$ cat src/rtl/ex_stage_pipelined.sv
// Execute stage: single-cycle ALU/AGU/branch ops plus a multi-cycle
// MAC with internal accumulator, valid/ready handshake in and out.
// Ports: clk, rst (sync, active high), flush, in_valid/in_ready,
//   Inst_In, Inst_Type_In, Operand_A/B_val_In, Immx_Data_In,
//   out_valid/out_ready, Result_Out, isBranchTaken_Out,
//   Operand_B_Out, Inst_Out, Inst_Type_Out.
module ex_stage_pipelined #(
  parameter int XLEN       = 32,
  parameter int MAC_CYCLES = 3,
  parameter int ACC_W      = 64
) (
  input  logic            clk,
  input  logic            rst,
  input  logic            flush,
  input  logic            in_valid,
  output logic            in_ready,
  input  logic [31:0]     Inst_In,
  input  logic [4:0]      Inst_Type_In,
  input  logic [XLEN-1:0] Operand_A_val_In,
  input  logic [XLEN-1:0] Operand_B_val_In,
  input  logic [XLEN-1:0] Immx_Data_In,
  output logic            out_valid,
  input  logic            out_ready,
  output logic [XLEN-1:0] Result_Out,
  output logic            isBranchTaken_Out,
  output logic [XLEN-1:0] Operand_B_Out,
  output logic [31:0]     Inst_Out,
  output logic [4:0]      Inst_Type_Out
);

  localparam logic [4:0] T_IMM = 5'b00100;
  localparam logic [4:0] T_RR  = 5'b01100;
  localparam logic [4:0] T_LD  = 5'b00000;
  localparam logic [4:0] T_ST  = 5'b01000;
  localparam logic [4:0] T_BR  = 5'b11000;
  localparam logic [4:0] T_MAC = 5'b11111;
  localparam int SHW = $clog2(XLEN);
  localparam int CW  = (MAC_CYCLES > 1) ? $clog2(MAC_CYCLES) : 1;
  localparam logic [CW-1:0] CNT_INIT = CW'(MAC_CYCLES - 1);

  typedef enum logic {S_IDLE, S_BUSY} state_t;

  state_t            r_state;
  logic [CW-1:0]     r_cnt;
  logic [ACC_W-1:0]  r_acc;
  logic [XLEN-1:0]   r_mac_a;
  logic [XLEN-1:0]   r_mac_b;
  logic [2:0]        r_mac_f3;
  logic [31:0]       r_mac_inst;
  logic              r_valid;
  logic [XLEN-1:0]   r_res;
  logic              r_taken;
  logic [XLEN-1:0]   r_opb;
  logic [31:0]       r_inst;
  logic [4:0]        r_type;

  logic              w_accept;
  logic              w_is_mac;
  logic [6:0]        w_f7;
  logic [2:0]        w_f3;
  logic [SHW-1:0]    w_sh;
  logic [XLEN-1:0]   w_res;
  logic              w_taken;
  logic [XLEN-1:0]   w_opb;
  logic              w_cond;
  logic              w_busy;
  logic [XLEN-1:0]   w_ma;
  logic [XLEN-1:0]   w_mb;
  logic [2:0]        w_mf3;
  logic [31:0]       w_minst;
  logic signed [2*XLEN-1:0] w_prod;
  logic [ACC_W-1:0]  w_prod_acc;
  logic [ACC_W-1:0]  w_sum;
  logic [ACC_W-1:0]  w_acc_nxt;
  logic [XLEN-1:0]   w_mres;

  assign in_ready = !flush && (r_state == S_IDLE) &&
                    (!r_valid || out_ready);
  assign w_accept = in_valid && in_ready;
  assign w_is_mac = (Inst_Type_In == T_MAC);
  assign w_f7 = Inst_In[31:25];
  assign w_f3 = Inst_In[14:12];
  assign w_sh = Operand_B_val_In[SHW-1:0];

  always_comb begin
    w_cond = 1'b0;
    case (w_f3)
      3'b000: w_cond = (Operand_A_val_In == Operand_B_val_In);
      3'b001: w_cond = (Operand_A_val_In != Operand_B_val_In);
      3'b100: w_cond = ($signed(Operand_A_val_In) <
                        $signed(Operand_B_val_In));
      3'b101: w_cond = ($signed(Operand_A_val_In) >=
                        $signed(Operand_B_val_In));
      default: w_cond = 1'b0;
    endcase
  end

  always_comb begin
    w_res   = '0;
    w_taken = 1'b0;
    w_opb   = '0;
    unique case (1'b1)
      (Inst_Type_In == T_IMM),
      (Inst_Type_In == T_LD):
        w_res = Operand_A_val_In + Immx_Data_In;
      (Inst_Type_In == T_ST): begin
        w_res = Operand_A_val_In + Immx_Data_In;
        w_opb = Operand_B_val_In;
      end
      (Inst_Type_In == T_RR): begin
        case ({w_f7, w_f3}) inside
          10'b0000000_000: w_res = Operand_A_val_In + Operand_B_val_In;
          10'b0100000_000: w_res = Operand_A_val_In - Operand_B_val_In;
          10'b???????_001: w_res = Operand_A_val_In << w_sh;
          10'b0000000_010:
            w_res = {{(XLEN-1){1'b0}},
                     $signed(Operand_A_val_In) <
                     $signed(Operand_B_val_In)};
          10'b???????_100: w_res = Operand_A_val_In ^ Operand_B_val_In;
          10'b0000000_101: w_res = Operand_A_val_In >> w_sh;
          10'b0100000_101:
            w_res = $signed(Operand_A_val_In) >>> w_sh;
          10'b???????_110: w_res = Operand_A_val_In | Operand_B_val_In;
          10'b???????_111: w_res = Operand_A_val_In & Operand_B_val_In;
          default: w_res = '0;
        endcase
      end
      (Inst_Type_In == T_BR): begin
        if (w_cond) begin
          w_res   = Immx_Data_In;
          w_taken = 1'b1;
        end
      end
      default: w_res = '0;
    endcase
  end

  // MAC operands come straight from the inputs when it completes in
  // the accept cycle, otherwise from the copy latched at accept.
  assign w_busy  = (r_state == S_BUSY);
  assign w_ma    = w_busy ? r_mac_a    : Operand_A_val_In;
  assign w_mb    = w_busy ? r_mac_b    : Operand_B_val_In;
  assign w_mf3   = w_busy ? r_mac_f3   : w_f3;
  assign w_minst = w_busy ? r_mac_inst : Inst_In;
  assign w_prod  = $signed(w_ma) * $signed(w_mb);

  if (ACC_W > 2*XLEN) begin : g_ext
    assign w_prod_acc = {{(ACC_W-2*XLEN){w_prod[2*XLEN-1]}}, w_prod};
  end else begin : g_trunc
    assign w_prod_acc = w_prod[ACC_W-1:0];
  end

  assign w_sum = r_acc + w_prod_acc;

  always_comb begin
    w_acc_nxt = r_acc;
    w_mres    = '0;
    case (w_mf3)
      3'b000: begin
        w_acc_nxt = w_prod_acc;
        w_mres    = w_prod_acc[XLEN-1:0];
      end
      3'b001: begin
        w_acc_nxt = w_sum;
        w_mres    = w_sum[XLEN-1:0];
      end
      3'b010: w_acc_nxt = '0;
      default: w_acc_nxt = r_acc;
    endcase
  end

  always_ff @(posedge clk) begin
    if (rst) begin
      r_state    <= S_IDLE;
      r_cnt      <= '0;
      r_acc      <= '0;
      r_mac_a    <= '0;
      r_mac_b    <= '0;
      r_mac_f3   <= '0;
      r_mac_inst <= '0;
      r_valid    <= 1'b0;
      r_res      <= '0;
      r_taken    <= 1'b0;
      r_opb      <= '0;
      r_inst     <= '0;
      r_type     <= '0;
    end else if (flush) begin
      r_state <= S_IDLE;
      r_cnt   <= '0;
      r_valid <= 1'b0;
    end else begin
      if (r_valid && out_ready) r_valid <= 1'b0;
      if (w_accept && w_is_mac && MAC_CYCLES > 1) begin
        r_state    <= S_BUSY;
        r_cnt      <= CNT_INIT;
        r_mac_a    <= Operand_A_val_In;
        r_mac_b    <= Operand_B_val_In;
        r_mac_f3   <= w_f3;
        r_mac_inst <= Inst_In;
      end else if ((w_accept && w_is_mac) ||
                   (w_busy && r_cnt == '0)) begin
        r_state <= S_IDLE;
        r_acc   <= w_acc_nxt;
        r_valid <= 1'b1;
        r_res   <= w_mres;
        r_taken <= 1'b0;
        r_opb   <= '0;
        r_inst  <= w_minst;
        r_type  <= T_MAC;
      end else if (w_accept) begin
        r_valid <= 1'b1;
        r_res   <= w_res;
        r_taken <= w_taken;
        r_opb   <= w_opb;
        r_inst  <= Inst_In;
        r_type  <= Inst_Type_In;
      end else if (w_busy) begin
        r_cnt <= r_cnt - 1'b1;
      end
    end
  end

  assign out_valid         = r_valid;
  assign Result_Out        = r_res;
  assign isBranchTaken_Out = r_taken;
  assign Operand_B_Out     = r_opb;
  assign Inst_Out          = r_inst;
  assign Inst_Type_Out     = r_type;

endmodule

$ cat config.mk
export PLATFORM = ihp-sg13g2
export DESIGN_NAME = ex_stage_pipelined
export DESIGN_NICKNAME = d
export VERILOG_FILES = /design/src/rtl/ex_stage_pipelined.sv
export SDC_FILE = /design/constraint.sdc
export NUM_CORES = 2
export LEC_CHECK = 0
export BUFFER_PORTS_ARGS = -buffer_cell sg13g2_buf_2
export CAP_MARGIN = 20
export CORE_UTILIZATION = 55
export DETAILED_ROUTE_END_ITERATION = 8
export MAX_ROUTING_LAYER = Metal4
export PLACE_DENSITY = 0.72
export SYNTH_ARGS = -nofsm -noshare
export SYNTH_HDL_FRONTEND = slang
export SYNTH_SLANG_ARGS = --single-unit
$ cat constraint.sdc
create_clock -name clk -period 7.2 [get_ports clk]
set_input_delay 0.36 -clock clk [delete_from_list [all_inputs] [get_ports clk]]
set_output_delay 0.36 -clock clk [all_outputs]
set_load 0.1 [all_outputs]
Word level (Yosys, flattened, before mapping)
Index checks and enable logic that the tools add are counted.
{"block": "op_classes", "add_sub_neg": 5, "mul": 1, "n_lt_le_gt_ge": 2, "n_eq_ne": 20, "shifts": 3, "n_mux": 41, "n_bitwise": 8, "reduce_logical": 27}
{"cell": "$mux 32", "n": 20}
{"cell": "$pmux 64 s3", "n": 1}
{"cell": "$pmux 32 s3", "n": 1}
{"cell": "$add 32x32->32", "n": 2}
{"cell": "$add 64x64->64", "n": 1}
{"cell": "$mul 32x32->64", "n": 1}
{"cell": "$pmux 32 s2", "n": 1}
{"cell": "$and 32x32->32", "n": 1}
{"cell": "$eq 32x32->1", "n": 1}
{"cell": "$ge 32x32->1", "n": 1}
{"cell": "$lt 32x32->1", "n": 1}
{"cell": "$ne 32x32->1", "n": 1}
{"cell": "$or 32x32->32", "n": 1}
{"cell": "$shl 32x5->32", "n": 1}
{"cell": "$shr 32x5->32", "n": 1}
{"cell": "$sshr 32x5->32", "n": 1}
{"cell": "$sub 32x32->32", "n": 1}
{"cell": "$xor 32x32->32", "n": 1}
{"cell": "$eq 10x9->1 const B", "n": 2}
{"cell": "$eq 3x3->1 const B", "n": 4}
{"cell": "$eq 10x2->1 const B", "n": 1}
{"cell": "$eq 10x3->1 const B", "n": 1}
{"cell": "$eq 5x4->1 const B", "n": 2}
{"cell": "$eq 5x5->1 const B", "n": 2}
{"cell": "26 further kinds", "n": 57}
{"block": "word_totals", "reg_bits": 269, "in_bits": 138, "word_cells": 121}

Longest topological paths before layout
{"block": "depth", "depth_word": 13, "mapped_depth": 54}

Worst setup path before layout
Ideal clock, no wire load.
{"block": "synth_timing", "path_kind": "in2reg", "from": "in Operand_B_val_In[4]", "to": "reg r_res[31], in the netlist Result_Out[31]", "setup_time_ns": 0.125, "arrival_ns": 5.725, "setup_slack_ns": 1.350, "cell_stages": 48, "cell_sequence": "buf_4 > nor2b_1 > buf_4 > buf_4 > a221oi_1 > or3_1 > and2_1 > buf_1 > xnor2_1 > buf_2 > nor3_1 > o21ai_1 > a221oi_1 > buf_4 > xnor2_1 > mux2_1 > or3_1 > buf_1 > (+12 left out) > buf_4 > nand4_1 > nand4_1 > nor3_2 > a221oi_1 > nor4_2 > a21o_2 > buf_8 > a21o_2 > buf_8 > a221oi_1 > nor4_2 > xnor2_1 > nand2_2 > xnor2_1 > o21ai_1 > nand3_1 > a21oi_2"}
{"block": "synth_between", "elab_chain_len": 11}
{"element": "start: declaration", "line_no": "20", "rtl": "input logic [XLEN-1:0] Operand_B_val_In,"}
{"element": "branches (longest 10 deep; another with $mul 32x32->64)"}
{"element": "$mux 32 (*)", "line_no": "200", "rtl": "end else if ((w_accept && w_is_mac) ||"}
{"element": "end signal: assignment", "line_no": "205", "rtl": "r_res <= w_mres;"}
{"element": "end signal: assignment", "line_no": "212", "rtl": "r_res <= w_res;"}
{"element": "end: declaration", "line_no": "51", "rtl": "logic [XLEN-1:0] r_res;"}
Every way passes the cells marked *. The select of a mux whose other input is x is not followed.
A chain may end at the register's enable or synchronous reset.

Worst setup path after layout
{"block": "layout_timing", "from": "reg r_state", "to": "reg r_res[31], in the netlist Result_Out[31]"}
{"block": "layout_between", "elab_chain_len": 8}
{"element": "start: declaration", "line_no": "43", "rtl": "state_t r_state;"}
{"element": "start signal: assignment", "line_no": "174", "rtl": "r_state <= S_IDLE;"}
{"element": "start signal: assignment", "line_no": "188", "rtl": "r_state <= S_IDLE;"}
{"element": "start signal: assignment", "line_no": "194", "rtl": "r_state <= S_BUSY;"}
{"element": "branches (longest 8 deep; another with $mul 32x32->64)"}
Parallel ways; which one is timed is not known.

==> flow_metrics.tcl <==
set metrics [dict create \
    clockRootBuffer "buf_16" \
    num_io_pins 242 \
    ys_types 42 \
    tightest_slew_ns 0.6128 \
    finalCritPeriodShare_pct 94.90 \
    dieHeight_um 434.5 \
    wl_um 252100 \
    power_mw 20.07 \
    clkSinkCount 234 \
    ys_warn_count 1 \
    grt_max_degree 9 \
    start_util_pct 55.45 \
    startpoint "r_state$_SDFFE_PP0P_" \
    grt_pass1_vias 50630 \
    avgSynthCellArea_sq_um 11.14 \
    initialDrtViolationCount 5413 \
    synth_top_flop_cell "dfrbpq_1" \
    holdBufCountCts 0 \
    ant_nets 0 \
    track_usage_pct 22.76 \
    gp_congestion 0.8088 \
    drc 0 \
    seq_area_frac_synth_pct 13.06 \
    skew_ns 0.01681 \
    grt_overflow 0 \
    power_density_nw_per_um2 225.9 \
    crit_buf_inv 5 \
    timing.rr.start "r_state$_SDFFE_PP0P_" \
    clk_latency_ns 0.28 \
    grt_pass1_wl_um 369000 \
    path_class "flip-flop to flip-flop" \
    min_from "Inst_In[21]" \
    final-hold-violation-count 0 \
    syn_area_sq_um 87790 \
    routed-wl-metal3_um 113500 \
    antenna_found_initial 2 \
    path_clk_slew_ns 0.03 \
    reg2reg_depth 40 \
    wire_per_inst_um 31.73 \
    core_sq_um 158300 \
    status "completed" \
    detailed_place_hpwl_um 211600 \
    hp-class "input port to flip-flop" \
    crit_arrival_ns 6.98 \
    post-route-util_pct 56.12 \
    mostFrequentLayoutCells "1147 x nand2_1, 799 x xnor2_1, 703 x nor2_1, 667 x buf_1, 657 x o21ai_1" \
    worstSetupEndpointType "flip-flop" \
    cts_buffers 39 \
    htreeDepth 3 \
    final_common_cell "nand2_1" \
    power_leakage_nw 4664 \
    holdPathStages 3 \
    synth_area_leaders "xnor2_1 13%, dfrbpq_1 13%, nand2_1 9.5%, buf_1 7.4%, o21ai_1 6.8%" \
    metal2_length_um 111500 \
    cpMostUsedCell "xnor2_1" \
    portBuffers 241 \
    syn-instance-count 7878 \
    cp_data_required_time_ns 7.34 \
    die_area_sq_um 188800 \
    die_w_um 434.5 \
    via_per_inst 7.025 \
    max_stage_delay_ns 0.46 \
    cp_num_cells 40 \
    crit_path_max_fanout 8 \
    yosysTopAreaCellShare_pct 13.21 \
    cts_buffer_depth 3 \
    synth_area_leader_cell "xnor2_1" \
    highest_layer "Metal4" \
    layout-drive-gt1-share_pct 4.557 \
    rows 105 \
    critPathLaunchType "flip-flop" \
    crit_family "compound AO/OA/AOI/OAI gates" \
    fmax_mhz 146.4 \
    cap_violations 0 \
    slew_viol_final 0 \
    dr_total_vias 55820 \
    finalCriticalPeriod_ns 6.832 \
    setup_violations 0 \
    slew_headroom_pct 75.56 \
    drv_fanout 0 \
    worst_slack_ns 0.3675 \
    nets 8080 \
    ys_ff_latch 234 \
    route.metal4.wl_um 27090 \
    cts_tree "done" \
    ir_drop_mv 22.20 \
    dp_slack_ns 0.1559 \
    nWellTaps 0 \
    areaGrowthSynthToFinish_pct 1.199 \
    drt_first_pass_iters 6 \
    cp_slowest_cell "a221oi_1" \
]
stage by stage:
step	setup TNS, ns	hold WS, ns	instance area [sq um]	cells
after floorplan	0	0.2766	89480	8111
after global placement	0	0.2822	86180	7824
after detailed placement	0	0.2902	86180	7824
after CTS	0	0.1962	88090	7866
after global routing	-0.05823	0.1868	88840	7945
final	0	0.2678	88840	7945
cell usage after synthesis (all sizes together), types with 107 or more instances:
| cell | instances |
|---|---|
| dfrbpq | 234 |
| xor2 | 295 |
| or2 | 107 |
| a22oi | 249 |
| nand2 | 1150 |
| and2 | 196 |
| nor3 | 160 |
| mux2 | 221 |
| a221oi | 142 |
| nand4 | 108 |
| a21oi | 610 |
| buf | 1165 |
| o21ai | 657 |
| nand3 | 215 |
| inv | 165 |
| a21o | 194 |
| nor2b | 130 |
| nor2 | 704 |
| xnor2 | 799 |
layout make-up:
cell class	count	area, sq um
fillers	9494	69470
multi-input cells	6312	65310
flip-flops and latches	234	11460
repair buffers	956	7552
clock buffers	42	1905
tie cells	234	1698
inverters	165	901.8
diodes	2	10.89
path summary, 6_finish.rpt:
| path | end | slack (ns) |
|---|---|---|
| max | Result_Out[31]$_SDFFE_PP0P_ | 0.37 |
| min | r_mac_inst[21]$_SDFFE_PP0P_ | 0.27 |
| max reg2reg | Result_Out[31]$_SDFFE_PP0P_ | 0.37 |
| min reg2reg | r_mac_inst[25]$_SDFFE_PP0P_ | 0.29 |
state kept, by name (all words and copies together), names as in the netlist:
name and flops:
Inst_Out 32, Inst_Type_Out 5, Operand_B_Out 32, Result_Out 32, isBranchTaken_Out 1, out_valid 1
r_acc 32, r_cnt 2, r_mac_a 32, r_mac_b 32, r_mac_f3 2, r_mac_inst 30
r_state 1
report_power, final:
group | internal, mW | switching (mW) | total [mW]
Sequential | 1.79 | 0.00913 | 1.80
Combinational | 6.45 | 10.5 | 17.0
Clock | 0.849 | 0.451 | 1.30
cell families after synthesis:
| family | count (synthesis) | share of synthesized area, % |
|---|---|---|
| xor+xnor | 1094 | 18.09 |
| buf+inv | 1331 | 12.61 |
| compound gates | 1852 | 21.36 |
| simple gates | 3139 | 30.05 |
| flops | 234 | 13.06 |
| mux | 227 | 4.830 |
| other cells | 1 | 0.008268 |
metal layers:
| metal | global-route usage, % | up-vias |
|---|---|---|
| Metal1 | - | 26140 |
| Metal2 | 39.51 | 25820 |
| Metal3 | 26.75 | 3854 |
| Metal4 | 1.041 | 0 |
| Metal5 | - | - |
tightest hold or removal path: cells and delay by family:
kind	cells	cell delay (ns)
and+or+nand+nor	1	0.03
AOI/OAI and AO/OA	1	0.05
buffers and inverters	1	0.06
repair_timing:
action / in CTS / in global routing
endpoints found under the setup margin: 0 / 11
gates resized for setup: 0 / 20
setup buffers: 0 / 77
No activity file was read; power rests on OpenSTA's default activity.
